$ cat config.mk
export PLATFORM = asap7
export DESIGN_NAME = regfile_writer
export DESIGN_NICKNAME = d
export VERILOG_FILES = /design/src/rtl/regfile_writer.sv
export SDC_FILE = /design/constraint.sdc
export NUM_CORES = 1
export LEC_CHECK = 0
export ABC_AREA = 1
export BUFFER_PORTS_ARGS = -buffer_cell BUFx2_ASAP7_75t_R
export CORE_MARGIN = 1.2
export CORE_UTILIZATION = 55
export CORNER = TC
export CTS_CLUSTER_SIZE = 20
export DETAILED_ROUTE_END_ITERATION = 10
export PLACE_DENSITY_LB_ADDON = 0.1
export SLEW_MARGIN = 10
export SYNTH_ARGS = -nofsm -noshare
export SYNTH_HDL_FRONTEND = slang
export SYNTH_SLANG_ARGS = --single-unit
$ cat constraint.sdc
# times in ps, capacitances in fF
create_clock -name clk -period 395 [get_ports clk]
set_clock_uncertainty 15 [all_clocks]
set_input_delay 79 -clock clk [delete_from_list [all_inputs] [get_ports clk]]
set_output_delay 79 -clock clk [all_outputs]
set_load 2 [all_outputs]
$ cat src/rtl/regfile_writer.sv
// Write-side front end for the 32x32 register file: arbitrates ALU and memory
// writebacks onto one write port, buffers losing memory results, tracks pending loads.
module regfile_writer #(
  parameter int DEPTH = 4,
  parameter int XLEN  = 32
) (
  input  logic                       clk,
  input  logic                       rst_n,
  input  logic                       alu_we,
  input  logic [4:0]                 alu_rd,
  input  logic [XLEN-1:0]            alu_data,
  input  logic                       ld_issue,
  input  logic [4:0]                 ld_rd,
  input  logic                       mem_valid,
  input  logic [4:0]                 mem_rd,
  input  logic [XLEN-1:0]            mem_data,
  output logic                       mem_ready,
  input  logic [4:0]                 rs1,
  input  logic [4:0]                 rs2,
  input  logic [4:0]                 id_rd,
  output logic                       hazard,
  output logic                       RegWrite,
  output logic [4:0]                 rd,
  output logic [XLEN-1:0]            toReg,
  output logic [$clog2(DEPTH):0]     fifo_level
);

  localparam int AW = $clog2(DEPTH);
  localparam int LW = AW + 1;
  localparam logic [LW-1:0] FULL = LW'(DEPTH);

  logic [4:0]      fifo_rd_mem   [DEPTH];
  logic [XLEN-1:0] fifo_data_mem [DEPTH];
  logic [AW-1:0]   wr_ptr_reg, rd_ptr_reg;
  logic [LW-1:0]   level_reg;
  logic            out_is_mem_reg;
  logic [31:1]     busy_reg, busy_next;
  logic [31:0]     busy_vec;

  logic mem_accept, fifo_nonempty, sel_alu, sel_fifo, sel_bypass, enq, deq;

  // Ready depends on registered occupancy only, never on a same-cycle dequeue.
  assign mem_ready     = rst_n && (level_reg != FULL);
  assign mem_accept    = mem_valid && mem_ready;
  assign fifo_nonempty = (level_reg != '0);
  assign sel_alu       = alu_we && (alu_rd != 5'd0);
  assign sel_fifo      = !sel_alu && fifo_nonempty;
  assign sel_bypass    = !sel_alu && !fifo_nonempty && mem_accept && (mem_rd != 5'd0);
  assign enq           = mem_accept && (mem_rd != 5'd0) && !sel_bypass;
  assign deq           = sel_fifo;
  assign fifo_level    = level_reg;

  always_ff @(posedge clk) begin
    if (enq) begin
      fifo_rd_mem[wr_ptr_reg]   <= mem_rd;
      fifo_data_mem[wr_ptr_reg] <= mem_data;
    end
  end

  always_ff @(posedge clk or negedge rst_n) begin
    if (!rst_n) begin
      wr_ptr_reg <= '0;
      rd_ptr_reg <= '0;
      level_reg  <= '0;
    end else begin
      if (enq) wr_ptr_reg <= wr_ptr_reg + AW'(1);
      if (deq) rd_ptr_reg <= rd_ptr_reg + AW'(1);
      case ({enq, deq})
        2'b10:   level_reg <= level_reg + LW'(1);
        2'b01:   level_reg <= level_reg - LW'(1);
        default: level_reg <= level_reg;
      endcase
    end
  end

  always_ff @(posedge clk or negedge rst_n) begin
    if (!rst_n) begin
      RegWrite       <= 1'b0;
      rd             <= '0;
      toReg          <= '0;
      out_is_mem_reg <= 1'b0;
    end else begin
      out_is_mem_reg <= sel_fifo || sel_bypass;
      if (sel_alu) begin
        RegWrite <= 1'b1;
        rd       <= alu_rd;
        toReg    <= alu_data;
      end else if (sel_fifo) begin
        RegWrite <= 1'b1;
        rd       <= fifo_rd_mem[rd_ptr_reg];
        toReg    <= fifo_data_mem[rd_ptr_reg];
      end else if (sel_bypass) begin
        RegWrite <= 1'b1;
        rd       <= mem_rd;
        toReg    <= mem_data;
      end else begin
        RegWrite <= 1'b0;
      end
    end
  end

  // Busy clears on the edge the register file commits a memory value; a new load wins.
  genvar gi;
  generate
    for (gi = 1; gi < 32; gi++) begin : g_busy
      assign busy_next[gi] = (ld_issue && (ld_rd == 5'(gi))) ? 1'b1 :
                             (RegWrite && out_is_mem_reg && (rd == 5'(gi))) ? 1'b0 :
                             busy_reg[gi];
    end
  endgenerate

  always_ff @(posedge clk or negedge rst_n) begin
    if (!rst_n) busy_reg <= '0;
    else        busy_reg <= busy_next;
  end

  assign busy_vec = {busy_reg, 1'b0};
  assign hazard   = busy_vec[rs1] | busy_vec[rs2] | busy_vec[id_rd];

endmodule
==> results of run 1 <==
-- layout make-up --
| type | count | area, sq um |
|---|---|---|
| fillers | 1885 | 126.1 |
| multi-input cells | 1051 | 105.8 |
| flip-flops and latches | 225 | 72.35 |
| repair buffers | 320 | 25.82 |
| clock buffers | 51 | 7.290 |
| inverters | 141 | 6.313 |
| well taps | 138 | 4.024 |
| tie cells | 77 | 3.368 |
-- critical path: stages (launching register included) --
cell and delay, ps:
DFFASRHQNx1 83, NAND2x1 27, AOI21x1 14, NAND2x1 15, AOI21x1 11, NAND2x1 14, OAI21x1 14, NAND3x1 18
BUFx3 21
-- path summary, 6_finish.rpt --
path,start,endpoint,slack (ps)
setup / recovery,busy_reg[7],hazard,-19
hold / removal,mem_data[22],toReg[22],4
setup reg to reg,fifo_level[1],toReg[13],36
hold reg to reg,fifo_rd_mem[2][0],fifo_rd_mem[2][0],49
max in group asynchronous,rst_n,toReg[9],298
min in group asynchronous,rst_n,busy_reg[21],6
-- layer usage --
layer,vias to the layer above,track usage (%),wire [um]
M1,6013,-,-
M2,8497,29.69,1771
M3,1022,25.68,2391
M4,148,2.188,508
M5,0,2.442,138
M6,0,0,0
M7,-,0,0
-- timing repair --
item                       CTS  global route
setup endpoints to repair    1             1
hold buffers               106             3
setup buffers               19             2
resized for setup            5             1
pin swaps                   18             6
hold endpoints to repair    46             5
-- synthesized netlist by cell type (all sizes together) (53+ instances only) --
cell type	instances	area, sq um
AO21	335	29.31
NAND2	207	18.81
BUF	155	12.38
DFFHQN	148	43.16
OR4	148	15.10
INV	141	6.226
DFFASRHQN	77	29.19
NOR2	77	6.794
AOI22	74	10.79
AOI21	62	7.232
OAI21	53	6.182
-- kinds of logic (layout without fill, tap and decap cells) --
kind of cell	Yosys count	in the layout	synth area share, %
other	1	77	0.02223
AO/OA/AOI/OAI	536	536	28.11
flip-flops	225	225	36.76
XOR/XNOR	6	6	0.4890
AND/OR/NAND/NOR	509	509	25.17
buffers and inverters	296	512	9.453
-- power by group --
group	switching, mW	internal, mW
Sequential	0.252	1.28
Combinational	1.21	0.976
Clock	0.247	0.336
Total	1.71	2.60
==> results.json, run 1 <==
{
  "ios": 142,
  "tightest_slew_ps": 167.2,
  "avgSynthCellArea_sq_um": 0.1251,
  "wl_per_cell_um": 2.401,
  "clk_latency_ps": 102,
  "nets": 1943,
  "hpwl_um": 3029,
  "ys_types": 28,
  "start_util_pct": 56.05,
  "cts_max_level": 1,
  "synth.yosys.seq_area_share_pct": 36.76,
  "dr.pass1.iters": 4,
  "clk_pin_slew_ps": 17,
  "run_status": "complete, but fails checks",
  "synth_area_sq_um": 196.8,
  "powerDensity_nw_per_um2": 19130,
  "largest_reg_flops": 128,
  "syn_inst": 1573,
  "drive_above_1_share_pct": 22.09,
  "viasPerCell": 7.828,
  "post-route-util_pct": 64.08,
  "hold_path_depth": 4,
  "synthArstFlopShare_pct": 34.22,
  "grt_max_degree": 83,
  "maxCapViolations": 0,
  "place_inst": 1822,
  "die_x_um": 21.32,
  "slew_headroom_pct": 47.75,
  "cts_buffers": 28,
  "postLayoutCellArea_sq_um": 225.0,
  "die_h_um": 21.32,
  "hold_viol": 0,
  "ant_nets": 0,
  "tritoncts": "built",
  "final_common_cell": "AO21x1",
  "reg2reg_depth": 9,
  "diodes": 0,
  "startpoint_type": "flop",
  "critPathMaxFanout": 4,
  "clockRootBuffer": "BUFx4",
  "drt_iter0_drc": 271,
  "cp.required_ps": 301,
  "timing.fmax_mhz": 2416,
  "clkSinkCount": 225,
  "violations": "negative setup slack",
  "syn2layout_area_growth_pct": 14.31,
  "total_power_mw": 4.303,
  "synthFlopType": "DFFHQNx1",
  "drc": 0,
  "finalMaxSlewViolations": 0,
  "hold_slack_ps": 3.846,
  "dp_slack_ps": 14.99,
  "critical_path_class": "flop to output port",
  "gp_congestion": 0.5888,
  "fin_crit_ps": 413.9,
  "port_buffers": 141,
  "placed_area_sq_um": 207.8,
  "arrival_ps": 320,
  "grt_usage_pct": 12.35,
  "instances_no_fill": 2003,
  "yosys_warnings": 1,
  "worstHoldPathType": "primary input to flop",
  "vias": 15680,
  "final_cell_mix": "335 x AO21x1, 262 x BUFx2, 195 x NAND2x1",
  "fin_ws_ps": -18.94,
  "p_leak_nw": 161.5,
  "cts_buffer_depth": 3,
  "core_sq_um": 351.1,
  "final.period_utilization_pct": 104.8,
  "finalSetupViolations": 1,
  "synth_seq_cells": 225,
  "grt_pass1_vias": 14165,
  "grt-ovfl-total": 0,
  "setup-tns-final_ps": -18.94,
  "dieArea_sq_um": 454.4,
  "peakVddDrop_v": 0.005627,
  "grt_pass1_wl_um": 7413,
  "worstSetupEndpointType": "output port",
  "rsz0062_at_grt": "true",
  "routed_wl_um": 4810,
  "rows": 69
}
Note: power is estimated with default switching activity, not from simulation.
==> inputs of run 2 (changes only) <==
--- a/config.mk
+++ b/config.mk
@@ -13,4 +13,5 @@
 export CTS_CLUSTER_SIZE = 20
 export DETAILED_ROUTE_END_ITERATION = 10
+export GPL_ROUTABILITY_DRIVEN = 1
 export PLACE_DENSITY_LB_ADDON = 0.1
 export SLEW_MARGIN = 10
==> constraint.sdc (replaced) <==
# times in ps, capacitances in fF
create_clock -name clk -period 395 [get_ports clk]
set_clock_uncertainty 15 [all_clocks]
set_input_delay 19.75 -clock clk [delete_from_list [all_inputs] [get_ports clk]]
set_output_delay 19.75 -clock clk [all_outputs]
set_load 2 [all_outputs]
==> results.json, run 2 (same netlist as run 1, synthesis figures left out) <==
{
  "power_frac_comb_pct": 49.4,
  "start_util_pct": 56.05,
  "worstHoldPathType": "primary input to flop",
  "clkSinkCount": 225,
  "post-route-util_pct": 71.13,
  "slew_headroom_pct": 42.44,
  "critical_path_class": "flop to flop",
  "hp-start": "alu_data[4]",
  "clockRootBuffer": "BUFx4",
  "run_status": "complete, no violations",
  "rows": 69,
  "ant_nets": 0,
  "grt_usage_pct": 12.77,
  "critPathLaunch": "fifo_level[1]",
  "wl_per_cell_um": 2.222,
  "p_leak_nw": 187.8,
  "tightest_slew_ps": 184.2,
  "drc": 0,
  "clk_pin_slew_ps": 16,
  "clk_latency_ps": 102,
  "maxCapViolations": 0,
  "drt-m2-wl_um": 1855,
  "drt_iter0_drc": 392,
  "port_buffers": 141,
  "grt_max_degree": 97,
  "drive_above_1_share_pct": 33.67,
  "critPathMaxFanout": 90,
  "cts_max_level": 1,
  "worstSetupEndpointType": "flop",
  "core_sq_um": 351.1,
  "grt-ovfl-total": 0,
  "worstReg2RegStart": "fifo_level[1]",
  "syn2layout_area_growth_pct": 26.90,
  "arrival_ps": 466,
  "hold_viol": 0,
  "dr.pass1.iters": 4,
  "final.period_utilization_pct": 99.84,
  "routed_wl_um": 5191,
  "route.m4.wl_um": 564,
  "seqPwrFrac_pct": 35.3,
  "startpoint_type": "flop",
  "timing.fmax_mhz": 2536,
  "vias": 17655,
  "largest_reg_flops": 128,
  "cts_buffer_depth": 3,
  "peakVddDrop_v": 0.006285,
  "p_sw_mw": 1.710,
  "swShare_pct": 39.30,
  "grt_pass1_vias": 15504,
  "diodes": 0,
  "final_common_cell": "BUFx2",
  "finalSetupViolations": 0,
  "final_cell_mix": "619 x BUFx2, 335 x AO21x1, 195 x NAND2x1",
  "ios": 142,
  "dieArea_sq_um": 454.4,
  "die_h_um": 21.32,
  "m3_wirelength_um": 2645,
  "intPower_mw": 2.641,
  "powerDensity_nw_per_um2": 17420,
  "cts_buffers": 28,
  "hold_slack_ps": 8.681,
  "grt_pass1_wl_um": 7846,
  "nets": 2275,
  "die_x_um": 21.32,
  "viasPerCell": 7.558,
  "hpwl_um": 2877,
  "gp_congestion": 0.5731,
  "fin_crit_ps": 394.3,
  "clockPowerShare_pct": 15.2,
  "tritoncts": "built",
  "finalMaxSlewViolations": 0,
  "cp.required_ps": 466
}
[run 2: cell type report]
| cell class | instances | area (sq um) |
|---|---|---|
| Timing Repair Buffer | 652 | 49.50 |
| Fill cell | 1837 | 101.4 |
| Tie cell | 77 | 3.368 |
| Sequential cell | 225 | 72.35 |
| Multi-Input combinational cell | 1051 | 105.8 |
| Clock buffer | 52 | 8.456 |
| Inverter | 141 | 6.240 |
| Tap cell | 138 | 4.024 |
[run 2: path summary, 6_finish.rpt]
path | endpoint | slack [ps] | cells past startpoint
worst max-delay path | fifo_data_mem[2][12] | 0.7 | 8
worst min-delay path | toReg[4] | 9 | 8
worst max register to register | fifo_data_mem[2][12] | 0.7 | 8
worst min register to register | toReg[5] | 44 | 1
max in group asynchronous | toReg[9] | 296 | 7
min in group asynchronous | busy_reg[30] | 9 | 7
[run 2: what timing repair did]
action,4_1_cts,5_1_grt
hold endpoints to repair,297,76
hold buffers,374,101
setup buffers,0,0
[run 2: through the flow]
stage                     area [sq um]  instances  setup WS, ps  TNS, ps  total power, mW
final                            249.7       2336        0.6513        0            4.350
after global routing             249.7       2336        -2.600   -2.600            4.488
after CTS                        242.4       2235         17.70        0            4.300
after detailed placement         206.6       1809         44.30        0            3.572
after global placement           206.6       1809         47.74        0            3.553
after floorplan                  200.1       1649         80.56        0            3.278
[run 2: critical path, cell delays in order (launching register included)]
cell and delay [ps]:
DFFASRHQNx1 76, NAND2x2 28, OAI21x1 17, NOR2x1 24
NAND2x2 29, BUFx10 41, OR4x1 60, BUFx2 22
NAND2x1 9
[run 2: power groups by stage]
stage / sequential [mW] / clock, mW / combinational [mW]
5_1_grt: 1.56 / 0.686 / 2.25
3_3_place_gp: 1.55 / 0 / 2.01
4_1_cts: 1.53 / 0.663 / 2.11
2_1_floorplan: 1.52 / 0 / 1.76
6_report: 1.54 / 0.662 / 2.15
3_5_place_dp: 1.55 / 0 / 2.02
[run 2: metal layers]
| layer | share of wire (%) | up-vias | global-route usage [%] |
|---|---|---|---|
| M5 | 2.4 | 0 | 2.089 |
| M2 | 36 | 9591 | 30.73 |
| M3 | 51 | 1260 | 26.72 |
| M6 | 0 | 0 | 0 |
| M4 | 11 | 126 | 2.383 |
| M1 | - | 6678 | - |
| M7 | 0 | - | 0 |
==> inputs of run 3 (changes only) <==
--- a/config.mk
+++ b/config.mk
@@ -11,8 +11,10 @@
 export CORE_UTILIZATION = 55
 export CORNER = TC
+export CTS_BUF_LIST = BUFx8_ASAP7_75t_R
 export CTS_CLUSTER_SIZE = 20
 export DETAILED_ROUTE_END_ITERATION = 10
 export GPL_ROUTABILITY_DRIVEN = 1
 export PLACE_DENSITY_LB_ADDON = 0.1
+export SKIP_CTS_REPAIR_TIMING = 1
 export SLEW_MARGIN = 10
 export SYNTH_ARGS = -nofsm -noshare
--- a/constraint.sdc
+++ b/constraint.sdc
@@ -4,3 +4,3 @@
 set_input_delay 19.75 -clock clk [delete_from_list [all_inputs] [get_ports clk]]
 set_output_delay 19.75 -clock clk [all_outputs]
-set_load 2 [all_outputs]
+set_load 10 [all_outputs]
==> results.json, run 3 (same netlist as run 1, synthesis figures left out) <==
{
  "drc": 0,
  "run_status": "complete, but fails checks",
  "die_x_um": 21.32,
  "crit_buf_inv": 1,
  "wl_per_cell_um": 2.279,
  "clockRootBuffer": "BUFx8",
  "final.period_utilization_pct": 94.82,
  "path_common_cell": "NAND2x1",
  "total_power_mw": 4.424,
  "dr.pass1.iters": 6,
  "timing.fmax_mhz": 2670,
  "arrival_ps": 340,
  "p_sw_mw": 1.905,
  "cts_buffers": 28,
  "routed_wl_um": 4984,
  "seqPwrFrac_pct": 34.7,
  "dieArea_sq_um": 454.4,
  "ant_nets": 0,
  "drive_above_1_share_pct": 28.45,
  "cts_max_level": 1,
  "maxCapViolations": 0,
  "rsz0062_at_grt": "false",
  "power_frac_comb_pct": 52.8,
  "drt_iter0_drc": 416,
  "tritoncts": "built",
  "startpoint_type": "flop",
  "slowest_delay_ps": 77,
  "grt_usage_pct": 11.87,
  "worstHoldPathType": "primary input to asynchronous set/reset pin",
  "final_common_cell": "BUFx2",
  "syn2layout_area_growth_pct": 20.51,
  "swShare_pct": 43.07,
  "powerDensity_nw_per_um2": 18650,
  "tightest_slew_ps": 172.3,
  "post-route-util_pct": 67.55,
  "violations": "negative hold slack",
  "hold_slack_ps": -0.06446,
  "hold_viol": 1,
  "finalMaxSlewViolations": 0,
  "viasPerCell": 7.593,
  "ios": 142,
  "worstSetupEndpointType": "output port",
  "grt-ovfl-total": 0,
  "crit_chain": "AND2x2 > OR3x1 > NAND2x1 > NAND2x1 > NAND2x1 > OAI21x1 > NAND3x1 > BUFx2",
  "grt_max_degree": 92,
  "cp_slowest_cell": "DFFASRHQNx1",
  "fin_crit_ps": 374.5,
  "p_leak_nw": 172.4,
  "peakVddDrop_v": 0.005934,
  "start_util_pct": 56.05,
  "gp_congestion": 0.5690,
  "diodes": 0,
  "clockPowerShare_pct": 12.4,
  "fillers": 1884,
  "grt_pass1_vias": 13635,
  "critical_path_class": "flop to output port",
  "cts_buffer_depth": 3,
  "setup-tns-final_ps": 0,
  "die_h_um": 21.32,
  "largest_reg_flops": 128,
  "intPower_mw": 2.519,
  "clk_pin_slew_ps": 16,
  "clk_latency_ps": 86,
  "grt_pass1_wl_um": 7170,
  "cp.required_ps": 360,
  "rows": 69,
  "nets": 2126,
  "slew_headroom_pct": 46.16,
  "critPathMaxFanout": 4,
  "path_delay_family": "simple AND/OR/NAND/NOR gates",
  "core_sq_um": 351.1,
  "final_cell_mix": "466 x BUFx2, 335 x AO21x1, 195 x NAND2x1",
  "hpwl_um": 2883,
  "port_buffers": 141,
  "clkSinkCount": 225,
  "finalSetupViolations": 0,
  "vias": 16606
}
==> run 3: cell type report <==
type                    count  area, sq um  area share, %
clock buffers              33        5.774          2.434
clock inverters            19        1.064         0.4488
inverters                 141        6.240          2.631
multi-input cells        1051        105.8          44.61
flip-flops and latches    225        72.35          30.50
well taps                 138        4.024          1.697
tie cells                  77        3.368          1.420
repair buffers            503        38.55          16.25
==> run 3: final timing paths <==
kind                               startpoint       endpoint  slack (ps)  cells past startpoint
worst min register to register      toReg[25]      toReg[25]          43                      1
worst min-delay path                    rst_n   busy_reg[25]       -0.06                      5
min in group clk                     ld_rd[4]   busy_reg[20]           2                      4
max in group asynchronous               rst_n  fifo_level[2]         271                      6
worst max register to register  fifo_level[1]      toReg[17]          22                     10
worst max-delay path             busy_reg[15]         hazard          20                      8
==> run 3: worst reg2reg max path, stage by stage (launching register included) <==
cell and delay [ps]:
DFFASRHQNx1 73, NAND2x2 22, OAI21x1 20, NOR2x1 24, NAND2x2 35, AND2x2 42
BUFx10 39, AOI21x1 25, BUFx2 26, AOI22x1 13, BUFx2 22
==> run 3: routing by layer <==
| layer | routed length [um] | GRT usage, % | vias to the layer above |
|---|---|---|---|
| M4 | 532 | 2.069 | 129 |
| M1 | - | - | 6380 |
| M5 | 123 | 2.124 | 2 |
| M6 | 0 | 0 | 0 |
| M3 | 2515 | 24.21 | 1191 |
| M2 | 1811 | 29.35 | 8904 |
| M7 | 0 | 0 | - |
==> run 3: power groups by stage <==
stage / Combinational (mW) / Sequential [mW] / Clock, mW
after floorplan: 1.96 / 1.52 / 0
after global placement: 2.21 / 1.55 / 0
after detailed placement: 2.23 / 1.55 / 0
after CTS: 2.23 / 1.53 / 0.550
after global routing: 2.43 / 1.56 / 0.573
final: 2.34 / 1.54 / 0.549
==> run 3: stage by stage <==
stage                     hold WS, ps  setup slack, ps  instances  cell area, sq um
after floorplan                -16.41            47.23       1649             200.1
after global placement          31.27            55.00       1810             206.6
after detailed placement        31.90            52.98       1810             206.6
final                        -0.06446            20.46       2187             237.2
after CTS                      -61.75            18.52       1862             213.5
after global routing           0.3441            6.597       2187             237.2
